[src/rtl/serial_adder_if.sv]
`default_nettype none
// ============================================================================
// Module   : serial_adder_if
// Brief    : start/busy/done operand and result bundle for serial_adder.
//            The sub signal exists only when SERIAL_ADDER_SUB_EN is defined.
// Revision : 1.0 - initial release
// ============================================================================
interface serial_adder_if #(
    parameter int WIDTH = 8
);
    logic             start;
    logic [WIDTH-1:0] a;
    logic [WIDTH-1:0] b;
    logic             cin;
`ifdef SERIAL_ADDER_SUB_EN
    logic             sub;
`endif
    logic             busy;
    logic             done;
    logic [WIDTH-1:0] sum;
    logic             cout;
    logic             ovf;

`ifdef SERIAL_ADDER_SUB_EN
    modport master (output start, a, b, cin, sub, input busy, done, sum, cout, ovf);
    modport slave  (input start, a, b, cin, sub, output busy, done, sum, cout, ovf);
`else
    modport master (output start, a, b, cin, input busy, done, sum, cout, ovf);
    modport slave  (input start, a, b, cin, output busy, done, sum, cout, ovf);
`endif
endinterface
`default_nettype wire

[src/rtl/serial_adder.sv]
`default_nettype none
// ============================================================================
// Module   : serial_adder
// Brief    : Bit-serial adder, one full-adder slice per clock, registered
//            carry. Optional subtract via SERIAL_ADDER_SUB_EN.
// Revision : 1.0 - initial release
// ============================================================================
module serial_adder #(
    parameter int WIDTH = 8
) (
    input  wire logic      clk,
    input  wire logic      rst,
    serial_adder_if.slave  bus
);
    localparam int c_cnt_w = $clog2(WIDTH + 1);
    localparam logic [c_cnt_w-1:0] c_last = c_cnt_w'(WIDTH - 1);

    typedef enum logic [0:0] {
        S_IDLE = 1'b0,
        S_RUN  = 1'b1
    } state_t;

    state_t             r_state;
    state_t             w_state_next;
    logic [WIDTH-1:0]   r_a;
    logic [WIDTH-1:0]   r_b;
    logic [WIDTH-1:0]   r_res;
    logic               r_c;
    logic [c_cnt_w-1:0] r_cnt;
    logic [WIDTH-1:0]   r_sum;
    logic               r_cout;
    logic               r_ovf;
    logic               r_done;

    logic               w_load;
    logic               w_step;
    logic               w_last;
    logic               w_s;
    logic               w_carry;
    logic [WIDTH-1:0]   w_res_next;
    logic [WIDTH-1:0]   w_b_in;
    logic               w_c_in;

`ifdef SERIAL_ADDER_SUB_EN
    // Two's-complement subtract: invert b and force the initial carry to 1.
    assign w_b_in = bus.sub ? ~bus.b : bus.b;
    assign w_c_in = bus.sub ? 1'b1   : bus.cin;
`else
    assign w_b_in = bus.b;
    assign w_c_in = bus.cin;
`endif

    assign w_s        = r_a[0] ^ r_b[0] ^ r_c;
    assign w_carry    = (r_a[0] & r_b[0]) | (r_a[0] & r_c) | (r_b[0] & r_c);
    // New sum bit enters at the MSB; after WIDTH steps bit 0 holds the LSB.
    assign w_res_next = WIDTH'({w_s, r_res} >> 1);

    always_ff @(posedge clk) begin
        if (rst) begin
            r_state <= S_IDLE;
        end else begin
            r_state <= w_state_next;
        end
    end

    always_comb begin
        w_state_next = r_state;
        w_load       = 1'b0;
        w_step       = 1'b0;
        w_last       = 1'b0;
        case (r_state)
            S_IDLE: begin
                if (bus.start) begin
                    w_load       = 1'b1;
                    w_state_next = S_RUN;
                end
            end
            S_RUN: begin
                w_step = 1'b1;
                if (r_cnt == c_last) begin
                    w_last       = 1'b1;
                    w_state_next = S_IDLE;
                end
            end
            default: w_state_next = S_IDLE;
        endcase
    end

    always_ff @(posedge clk) begin
        if (rst) begin
            r_a    <= '0;
            r_b    <= '0;
            r_res  <= '0;
            r_c    <= 1'b0;
            r_cnt  <= '0;
            r_sum  <= '0;
            r_cout <= 1'b0;
            r_ovf  <= 1'b0;
            r_done <= 1'b0;
        end else begin
            r_done <= w_last;
            if (w_load) begin
                r_a   <= bus.a;
                r_b   <= w_b_in;
                r_c   <= w_c_in;
                r_cnt <= '0;
                r_res <= '0;
            end else if (w_step) begin
                r_a   <= r_a >> 1;
                r_b   <= r_b >> 1;
                r_c   <= w_carry;
                r_cnt <= r_cnt + 1'b1;
                r_res <= w_res_next;
            end
            // r_c here is the carry into the MSB slice.
            if (w_last) begin
                r_sum  <= w_res_next;
                r_cout <= w_carry;
                r_ovf  <= r_c ^ w_carry;
            end
        end
    end

    assign bus.busy = (r_state == S_RUN);
    assign bus.done = r_done;
    assign bus.sum  = r_sum;
    assign bus.cout = r_cout;
    assign bus.ovf  = r_ovf;
endmodule
`default_nettype wire

[src/flat_wrapper.sv]
// flat-port wrapper written by rule: the top's interface ports become plain ports
module serial_adder_flat 
#(
    parameter int WIDTH = 8
)
  (clk, rst, bus_start, bus_a, bus_b, bus_cin, bus_busy, bus_done, bus_sum, bus_cout, bus_ovf);
  serial_adder_if #(.WIDTH(WIDTH)) bus_i ();
  input  wire logic clk;
  input  wire logic rst;
  input wire logic [$bits(bus_i.start)-1:0] bus_start;
  input wire logic [$bits(bus_i.a)-1:0] bus_a;
  input wire logic [$bits(bus_i.b)-1:0] bus_b;
  input wire logic [$bits(bus_i.cin)-1:0] bus_cin;
  output wire logic [$bits(bus_i.busy)-1:0] bus_busy;
  output wire logic [$bits(bus_i.done)-1:0] bus_done;
  output wire logic [$bits(bus_i.sum)-1:0] bus_sum;
  output wire logic [$bits(bus_i.cout)-1:0] bus_cout;
  output wire logic [$bits(bus_i.ovf)-1:0] bus_ovf;
  assign bus_i.start = bus_start;
  assign bus_i.a = bus_a;
  assign bus_i.b = bus_b;
  assign bus_i.cin = bus_cin;
  assign bus_busy = bus_i.busy;
  assign bus_done = bus_i.done;
  assign bus_sum = bus_i.sum;
  assign bus_cout = bus_i.cout;
  assign bus_ovf = bus_i.ovf;
  serial_adder #(.WIDTH(WIDTH)) u_core (.clk(clk), .rst(rst), .bus(bus_i));
endmodule
[config.mk]
export PLATFORM = ihp-sg13g2
export DESIGN_NAME = serial_adder_flat
export DESIGN_NICKNAME = d
export VERILOG_FILES = /design/src/rtl/serial_adder_if.sv /design/src/rtl/serial_adder.sv /design/src/flat_wrapper.sv
export SDC_FILE = /design/constraint.sdc
export NUM_CORES = 1
export LEC_CHECK = 0
export ABC_AREA = 0
export BUFFER_PORTS_ARGS = -buffer_cell sg13g2_buf_2
export CORE_UTILIZATION = 60
export CTS_CLUSTER_DIAMETER = 50
export DETAILED_ROUTE_END_ITERATION = 7
export GPL_ROUTABILITY_DRIVEN = 1
export GPL_TIMING_DRIVEN = 0
export PLACE_DENSITY = 0.86
export SETUP_SLACK_MARGIN = 0.5
export SYNTH_ARGS = -nofsm -noshare
export SYNTH_HDL_FRONTEND = slang
export SYNTH_SLANG_ARGS = --single-unit
export TNS_END_PERCENT = 100
[constraint.sdc]
create_clock -name clk -period 1.52 [get_ports clk]
set_input_delay 0.304 -clock clk [delete_from_list [all_inputs] [get_ports clk]]
set_output_delay 0.304 -clock clk [all_outputs]
set_load 0.02 [all_outputs]
==> impl_metrics.ini, run 1 <==
[cts]
cts_hold_buf = 0
clk_pin_slew_worst_paths_ns = 0.04
cts_tree = done
cts_root_buf = buf_4
clock_latency_ns = 0.22
htreeDepth = 3
clock_sinks = 40
cts_buffer_depth = 2
numCtsBuffers = 9

[timing]
worstMarginPinSlew_ns = 0.1939
drv_fanout = 0
finalMaxSlewViolations = 0
post-route-period-util_pct = 62.74
period_minus_slack_ns = 0.9536
maxSlewHeadroom_pct = 92.27
fin_tns_setup_ns = 0
skew_ns = 0.005142
finalSetupViolations = 0
clock.fmax_mhz = 1049
hold_violations = 0
rsz0062_at_grt = no

[placement]
portBuffers = 30
place_inst = 280
gp_congestion = 0.4546
dpl_cell_area_sq_um = 4146
dpl.hpwl_um = 4759

[finish]
drive_above_1_share_pct = 21.38
finalCoreUtilization_pct = 79.48
final_area_sq_um = 4329
ff_latch_area_sq_um = 1967
area_growth_pct = 23.82
multi_input_area_sq_um = 1328
fin_nets = 312
antenna_cells = 0
fill_cells = 229
final_cells = 290

[die]
start_util_pct = 64.19
coreArea_sq_um = 5447
ioPinCount = 32
die-width_um = 111.3
die_area_sq_um = 12400
num_rows = 19
die_h_um = 111.3
tapCellCount = 0

[route]
post_drt_via_cell_ratio = 5.376
postRouteWirelength_um = 6303
drtAntennaViolNets = 0
vias = 1559
wl_per_cell_um = 21.73
drc = 0
first_iter_violations = 116
first_pass_iters = 4

[synth]
synth_cells = 198
synth_seq_area_share_pct = 56.05
synth_area_per_cell_sq_um = 17.66
synth_warnings = 1
ys_seq_elements = 40
synth_top_area_share_pct = 56.05
synth_area_leaders = dfrbpq_1 56%, mux2_1 8.3%, nand2_1 6.4%, a21oi_1 6.2%, o21ai_1 3.9%
netlist_area_sq_um = 3496
synth_cell_type_count = 24
synth_top_area_cell = dfrbpq_1
ys.flop_type = dfrbpq_1

[global_route]
grt_pass1_vias = 1600
overflow = 0
grt_max_degree = 9
grt_first_pass_wirelength_um = 10190
antenna_found_initial = 0
grtUsageTotal_pct = 7.668

[power_and_ir_drop]
powerDensity_nw_per_um2 = 482.3
pwr-share-seq_pct = 70.8
power_leakage_nw = 95.64
clockPowerShare_pct = 21.5
power.internal_mw = 1.755
ir_drop_mv = 3.789
net-switching-power_mw = 0.3330
p_comb_share_pct = 7.7
switching_share_pct = 15.95
power.total_mw = 2.088

[worst_setup_path]
crit_arrival_ns = 1.04
worstSetupEndpointType = flip-flop
cp.required_ns = 1.61
startpoint = bus_start
startpoint_type = primary input
path_class = primary input to flip-flop
rr_startpoint = u_core.bus.busy$_SDFF_PP0_
path_max_fanout = 8

[flow_run]
drv_cap = 0

[status]
status = completed

[worst_hold_path]
min_path_type = flip-flop to flip-flop
min_from = u_core.r_b[7]$_SDFFE_PP0P_
## cell usage after synthesis (3+ instances only)
library cell  instances
nand4_1               3
inv_1                12
nand2_1              31
xor2_1                3
nand3_1               8
buf_1                 5
a21oi_1              24
and2_1                8
o21ai_1              15
mux2_1               16
dfrbpq_1             40
buf_2                 3
xnor2_1               3
nor2_1               11
nor3_1                3
## cell families (layout without fill, tap and decap cells)
| kind of cell | count (synthesis) | in the layout | synth area share, % |
|---|---|---|---|
| simple gates | 71 | 71 | 16.61 |
| compound gates | 40 | 40 | 10.48 |
| flops | 40 | 40 | 56.05 |
| buf+inv | 24 | 77 | 5.864 |
| mux | 16 | 16 | 8.303 |
| xor+xnor | 6 | 6 | 2.491 |
| other cells | 1 | 40 | 0.2076 |
## per-stage QoR
step	hold slack, ns	worst slack, ns
floorplan	0.2675	0.6883
global placement	0.2800	0.5066
detailed placement	0.2841	0.1697
CTS	0.2890	0.5250
global route	0.2898	0.5029
finish	0.2915	0.5664
## cell type report
type / instances / share of cell area, %
Timing Repair Buffer: 44 / 9.388
Inverter: 12 / 1.509
Clock buffer: 9 / 3.018
Tie cell: 40 / 6.706
Sequential cell: 40 / 45.43
Buffer: 12 / 3.269
Multi-Input combinational cell: 133 / 30.68
## per-layer routing
layer	wire, um	GRT usage [%]	vias up
Metal1	-	-	834
Metal5	4	0	-
Metal3	2612	10.72	49
Metal2	3545	21.31	674
Metal4	141	0	2
## cells in the final DEF (no fill, tap or decap)
master,count
nor2b_1,2
nor2_1,11
nand2b_1,2
xnor2_1,3
buf_2,40
nand4_1,3
or2_1,1
mux2_1,16
buf_4,14
buf_1,9
inv_1,12
nand3_1,8
dfrbpq_1,36
a21o_1,1
nor2_2,1
o21ai_1,15
xor2_1,3
nand2_2,1
buf_8,2
nor3_1,3
dfrbpq_2,4
nand2_1,30
tiehi,40
and4_1,1
a21oi_1,24
and2_1,8
## path summary, 6_finish.rpt
| kind | endpoint | slack (ns) | cells past startpoint |
|---|---|---|---|
| setup / recovery | u_core.r_b[2]$_SDFFE_PP0P_ | 0.57 | 7 |
| hold / removal | u_core.r_b[6]$_SDFFE_PP0P_ | 0.29 | 2 |
| hold reg to reg | u_core.r_b[6]$_SDFFE_PP0P_ | 0.29 | 2 |
| setup reg to reg | u_core.r_a[0]$_SDFFE_PP0P_ | 0.57 | 5 |
## timing repair
item | 4_1_cts | 5_1_grt
pin swaps | 1 | 2
resized for setup | 7 | 11
setup buffers | 1 | 0
endpoints found under the setup margin | 34 | 30
gates cloned | 0 | 0
## state kept, by name, summed over array words and instances (netlist names)
signal / flops
u_core.bus.cout: 1
u_core.bus.sum: 8
u_core.bus.ovf: 1
u_core.bus.busy: 1
u_core.r_c: 1
u_core.r_res: 7
u_core.r_a: 8
u_core.r_b: 8
u_core.bus.done: 1
u_core.r_cnt: 4
## critical path, stage by stage
cell	delay (ns)
buf_8	0.06
buf_2	0.13
buf_8	0.11
buf_2	0.13
mux2_1	0.16
nand2_1	0.07
a21oi_1	0.09
## power groups by stage
stage          Combinational (mW)  Clock, mW  Sequential (mW)
2_1_floorplan               0.102          0             1.49
3_3_place_gp                0.136          0             1.49
3_5_place_dp                0.150          0             1.49
4_1_cts                     0.154      0.451             1.48
5_1_grt                     0.178      0.494             1.48
6_report                    0.161      0.449             1.48
Power figures use the tool's default switching activity.
==> run 2, diff against run 1 <==
--- a/config.mk
+++ b/config.mk
@@ -7,12 +7,12 @@
 export LEC_CHECK = 0
 export ABC_AREA = 0
 export BUFFER_PORTS_ARGS = -buffer_cell sg13g2_buf_2
-export CORE_UTILIZATION = 60
+export CORE_UTILIZATION = 51
 export CTS_CLUSTER_DIAMETER = 50
 export DETAILED_ROUTE_END_ITERATION = 7
 export GPL_ROUTABILITY_DRIVEN = 1
 export GPL_TIMING_DRIVEN = 0
-export PLACE_DENSITY = 0.86
+export PLACE_DENSITY = 0.78
 export SETUP_SLACK_MARGIN = 0.5
 export SYNTH_ARGS = -nofsm -noshare
 export SYNTH_HDL_FRONTEND = slang
==> constraint.sdc (replaced) <==
create_clock -name clk -period 0.83 [get_ports clk]
set_input_delay 0.166 -clock clk [delete_from_list [all_inputs] [get_ports clk]]
set_output_delay 0.166 -clock clk [all_outputs]
set_load 0.02 [all_outputs]
==> run 2 against run 1 <==
The run now ends with setup timing unresolved. Final cell count is 10% higher. Largest power group unchanged. Global-route usage is 0.65 points lower. Worst setup slack worse by 0.67 ns.
==> impl_metrics.ini, run 2 (synthesis results as in run 1) <==
[global_route]
grt_use_metal3_pct = 9.897
metal4_usage_pct = 0
grt_pass1_vias = 1657
grt_busiest_layer = Metal2
grt_max_degree = 9
grtUsageTotal_pct = 7.017
antenna_found_initial = 0
grt_first_pass_wirelength_um = 10510
overflow = 0
grtUsagemetal2_pct = 19.42

[timing]
hold_violations = 0
hold_slack_ns = 0.1678
period_minus_slack_ns = 0.9358
post-route-period-util_pct = 112.7
maxSlewHeadroom_pct = 93.89
worst_slack_ns = -0.1058
finalSetupViolations = 34
rsz0062_at_grt = yes
clock.fmax_mhz = 1069
finalMaxSlewViolations = 0
fin_tns_setup_ns = -1.898
drv_fanout = 0
worstMarginPinSlew_ns = 0.1532
skew_ns = 0.003658

[power_and_ir_drop]
power.total_mw = 4.067
powerDensity_nw_per_um2 = 792.7
ir_drop_mv = 4.988
power.internal_mw = 3.401
clockPowerShare_pct = 23.2
switching_share_pct = 16.38
net-switching-power_mw = 0.6661
pwr-share-seq_pct = 66.6
p_comb_share_pct = 10.2
power_leakage_nw = 134.7

[die]
coreArea_sq_um = 6516
die_h_um = 117.8
tapCellCount = 0
num_rows = 21
die_area_sq_um = 13880
ioPinCount = 32
start_util_pct = 53.66
die-width_um = 117.8

[finish]
area_growth_pct = 46.76
finalCoreUtilization_pct = 78.75
final_area_sq_um = 5131
drive_above_1_share_pct = 31.03
antenna_cells = 0
final_cells = 319
fin_nets = 334
layout_common_cells = 40 x tiehi, 28 x buf_1, 26 x buf_2
final_common_cell = tiehi

[placement]
dp_slack_ns = -0.3980
dpl_cell_area_sq_um = 4193
gp_congestion = 0.4716
place_inst = 280
dpl.hpwl_um = 4557
portBuffers = 30

[route]
vias = 1657
drc = 0
post_drt_via_cell_ratio = 5.194
first_pass_iters = 4
wl_per_cell_um = 22.43
postRouteWirelength_um = 7155
drtAntennaViolNets = 0
first_iter_violations = 108

[cts]
clk_pin_slew_worst_paths_ns = 0.04
cts_buffer_depth = 2
clock_sinks = 40
cts_tree = done
htreeDepth = 3
clock_latency_ns = 0.23
numCtsBuffers = 9
cts_root_buf = buf_4

[worst_setup_path]
rrSetupSlack_ns = -0.11
r2r_cells = 5
path_class = flip-flop to flip-flop
cp.required_ns = 0.94
crit_arrival_ns = 1.05
worstSetupEndpointType = flip-flop
path_max_fanout = 8
r2r_end = u_core.bus.sum[6]$_SDFFE_PP0P_
rr_startpoint = u_core.r_cnt[1]$_SDFFE_PP0P_
startpoint_type = flip-flop

[status]
status = finished, violations left
violations = setup timing

[worst_hold_path]
min_from = rst
min_path_type = primary input to flip-flop
hold-path-endpoint = u_core.bus.sum[2]$_SDFFE_PP0P_
min_path_cells = 4

[flow_run]
drv_cap = 0
## run 2: cell types whose count changed in the layout (fill, tap and decap cells not counted), moves of 5 or more
cell,delta
buf_16,+5
a21oi_2,+7
dfrbpq_2,+11
nand2_2,+5
buf_8,+21
dfrbpq_1,-11
buf_1,+19
a21oi_1,-7
nand2_1,-5
buf_2,-14
## run 2: worst max path at each step
stage / slack [ns] / start / to
5_1_grt: -0.15 / u_core.r_cnt[1]$_SDFFE_PP0P_ / u_core.bus.sum[3]$_SDFFE_PP0P_
3_5_place_dp: -0.40 / bus_start / u_core.r_b[2]$_SDFFE_PP0P_
4_1_cts: -0.02 / u_core.bus.busy$_SDFF_PP0_ / u_core.r_res[6]$_SDFFE_PP0P_
3_3_place_gp: -0.07 / u_core.r_cnt[1]$_SDFFE_PP0P_ / u_core.bus.sum[3]$_SDFFE_PP0P_
2_1_floorplan: 0.04 / u_core.bus.busy$_SDFF_PP0_ / u_core.bus.cout$_SDFFE_PP0P_
6_report: -0.11 / u_core.r_cnt[1]$_SDFFE_PP0P_ / u_core.bus.sum[6]$_SDFFE_PP0P_
## run 2: power by group through the flow
stage / Sequential, mW / Combinational, mW / Clock [mW]
2_1_floorplan: 2.73 / 0.191 / 0
3_3_place_gp: 2.74 / 0.254 / 0
3_5_place_dp: 2.74 / 0.275 / 0
4_1_cts: 2.70 / 0.323 / 0.963
5_1_grt: 2.71 / 0.448 / 1.06
6_report: 2.71 / 0.415 / 0.944
## run 2: area by class of cell
type	count	area [sq um]
plain buffers	12	248.6
clock buffers	16	181.4
fillers	250	1384
inverters	12	72.58
multi-input cells	133	1399
flip-flops and latches	40	1987
tie cells	40	290.3
repair buffers	66	952.6
## run 2: critical path: stages, from the launching register on
cell and delay, ns:
dfrbpq_2 0.21, nand4_1 0.17, o21ai_1 0.16, buf_4 0.14, buf_16 0.08, o21ai_1 0.07
## run 2: repair_timing
item	in CTS	in global routing
pin swaps	4	7
setup buffers	15	8
hold buffers	0	0
resized for setup	44	33
setup endpoints to repair	52	52
## run 2: per-layer routing
layer   up-vias  routed length (um)
Metal5        -                   0
Metal4        0                 198
Metal3       31                2682
Metal2      738                4274
Metal1      888                   -
==> run 3, diff against run 2 <==
--- a/config.mk
+++ b/config.mk
@@ -5,14 +5,14 @@
 export SDC_FILE = /design/constraint.sdc
 export NUM_CORES = 1
 export LEC_CHECK = 0
-export ABC_AREA = 0
+export ABC_AREA = 1
 export BUFFER_PORTS_ARGS = -buffer_cell sg13g2_buf_2
-export CORE_UTILIZATION = 51
+export CORE_UTILIZATION = 50
 export CTS_CLUSTER_DIAMETER = 50
 export DETAILED_ROUTE_END_ITERATION = 7
 export GPL_ROUTABILITY_DRIVEN = 1
 export GPL_TIMING_DRIVEN = 0
-export PLACE_DENSITY = 0.78
+export PLACE_DENSITY = 0.77
 export SETUP_SLACK_MARGIN = 0.5
 export SYNTH_ARGS = -nofsm -noshare
 export SYNTH_HDL_FRONTEND = slang
==> run 3 against run 2 <==
The flow still finishes with violations (setup timing). Die area decreased by 3.3%. Area after synthesis is 6.5% lower. Wire length is 18% higher. Largest power group unchanged. Synthesized cell count decreased by 6.1%. Worst setup slack lost 0.21 ns.
==> impl_metrics.ini, run 3 <==
[worst_setup_path]
rr_startpoint = u_core.bus.busy$_SDFF_PP0_
path_max_fanout = 3
cp.required_ns = 0.93
rrSetupSlack_ns = -0.31
startpoint = u_core.bus.busy$_SDFF_PP0_
path_class = flip-flop to flip-flop
crit_arrival_ns = 1.24
r2r_cells = 10
startpoint_type = flip-flop
r2r_end = u_core.bus.sum[3]$_SDFFE_PP0P_
worstSetupEndpointType = flip-flop

[synth]
synth_top_cells_by_count = 40 x dfrbpq_1, 39 x nand2_1, 15 x a21oi_1, 14 x nor2_1, 12 x nand3_1
ys.flop_type = dfrbpq_1
ys_seq_elements = 40
synth_seq_area_share_pct = 59.97
synth_most_common_cell = dfrbpq_1
synth_top_area_cell = dfrbpq_1
synth_cell_type_count = 21
synth_warnings = 1
synth_area_leaders = dfrbpq_1 60%, nand2_1 8.7%, a21oi_1 4.2%, nand2_2 3.7%, nand3_1 3.3%
synth_cells = 186
synth_area_per_cell_sq_um = 17.57
synth_top_area_share_pct = 59.97
netlist_area_sq_um = 3268

[timing]
skew_ns = 0.01082
finalMaxSlewViolations = 0
fin_tns_setup_ns = -7.934
period_minus_slack_ns = 1.144
finalSetupViolations = 41
clock.fmax_mhz = 874.1
post-route-period-util_pct = 137.8
hold_violations = 0
maxSlewHeadroom_pct = 92.60
worst_slack_ns = -0.3140
drv_fanout = 0
worstMarginPinSlew_ns = 0.1856
rsz0062_at_grt = yes

[die]
die_area_sq_um = 13420
coreArea_sq_um = 6363
ioPinCount = 32
die-width_um = 115.8
start_util_pct = 51.35
die_h_um = 115.8
tapCellCount = 0
num_rows = 21

[cts]
cts_root_buf = buf_4
clock_latency_ns = 0.23
numCtsBuffers = 9
clock_sinks = 40
cts_buffer_depth = 2
cts_hold_buf = 0
htreeDepth = 3
cts_tree = done
clk_pin_slew_worst_paths_ns = 0.05

[worst_hold_path]
min_path_type = primary input to flip-flop
min_path_cells = 3
min_from = bus_b[3]
hold-path-endpoint = u_core.r_b[3]$_SDFFE_PP0P_

[power_and_ir_drop]
ir_drop_mv = 14.92
power.total_mw = 4.151
powerDensity_nw_per_um2 = 768.8
power_leakage_nw = 122.1

[route]
route.layer.metal2.wl_um = 4803
postRouteWirelength_um = 8472
routed-wl-metal4_um = 395
drc = 0
wl_per_cell_um = 25.67
post_drt_via_cell_ratio = 5.582
first_pass_iters = 4
metal3_length_um = 3273
first_iter_violations = 114
vias = 1842
drtAntennaViolNets = 0

[global_route]
grt_first_pass_wirelength_um = 12100
overflow = 0
grt_pass1_vias = 1825
grt_max_degree = 9
antenna_found_initial = 0
grtUsageTotal_pct = 8.108

[status]
status = finished, violations left
violations = setup timing

[finish]
drive_above_1_share_pct = 41.52
layout_common_cells = 40 x buf_1, 40 x tiehi, 29 x buf_2
fill_cells = 201
multi_input_area_sq_um = 1288
final_cells = 330
antenna_cells = 0
area_growth_pct = 65.24
ff_latch_area_sq_um = 1981
fin_nets = 345

[placement]
place_inst = 267
portBuffers = 31
gp_congestion = 0.4754
dpl.hpwl_um = 4307

[flow_run]
drv_cap = 0
run 3: cell types whose count changed in the layout (fill, tap and decap cells not counted), sizes merged, moves of 4 or more:
cell,before,now
and2,8,0
a21oi,24,15
nand3,8,12
buf,94,115
nand2,31,50
mux2,16,0
a22oi,0,10
o21ai,15,2
nor2b,2,10
a221oi,0,7
run 3: stage by stage:
step / hold WS, ns / utilization (%) / cell area, sq um / worst slack (ns)
after floorplan: 0.2673 / - / 3585 / -0.1224
after global placement: 0.2794 / 60.76 / 3866 / -0.1900
after detailed placement: 0.2867 / 62.02 / 3946 / -0.4101
after CTS: 0.1041 / 81.27 / 5171 / -0.1800
after global routing: 0.09271 / 84.86 / 5400 / -0.3439
final: 0.1092 / 84.86 / 5400 / -0.3140
run 3: where the power goes:
part	switching, mW	internal [mW]	total, mW
combinational	0.211	0.272	0.483
clock	0.478	0.493	0.971
sequential	0.0273	2.67	2.70
total	0.716	3.43	4.15
run 3: what timing repair did:
item	4_1_cts	5_1_grt
setup endpoints to repair	52	52
resized for setup	83	31
pin swaps	11	5
setup buffers	39	8
run 3: worst max-delay path: stages (launching register included):
cell      delay [ns]
dfrbpq_2        0.21
buf_8           0.08
nand2_2         0.05
nor2b_2         0.06
nand3_1         0.16
buf_1           0.11
buf_1           0.06
buf_1           0.06
buf_2           0.08
nand3_1         0.05
nand2_1         0.08
run 3: worst max-delay path by stage:
| stage | to | slack [ns] |
|---|---|---|
| finish | u_core.bus.sum[3]$_SDFFE_PP0P_ | -0.31 |
| global route | u_core.bus.sum[3]$_SDFFE_PP0P_ | -0.34 |
| CTS | u_core.bus.sum[2]$_SDFFE_PP0P_ | -0.18 |
| detailed placement | u_core.bus.cout$_SDFFE_PP0P_ | -0.41 |
| global placement | u_core.bus.sum[1]$_SDFFE_PP0P_ | -0.19 |
| floorplan | u_core.bus.sum[7]$_SDFFE_PP0P_ | -0.12 |
run 3: cells by family after synthesis:
family          Yosys count  synth area share [%]
compound gates           34                 11.15
xor+xnor                  1                0.4442
buf+inv                  19                 4.887
flops                    40                 59.97
other cells               1                0.2221
simple gates             91                 23.32
run 3: layout make-up:
type / instances / share of cell area [%]
tie: 40 / 5.376
multi-input combinational: 126 / 23.86
clock buffer: 16 / 3.360
buffer: 10 / 4.133
inverter: 9 / 1.378
sequential: 40 / 36.69
timing repair buffer: 89 / 25.20
run 3: routing by layer:
metal	share of wire [%]	GRT usage, %	vias to the layer above
Metal4	4.7	0.1405	0
Metal1	-	-	908
Metal3	39	11.46	63
Metal2	57	22.30	871
Metal5	0	0	-
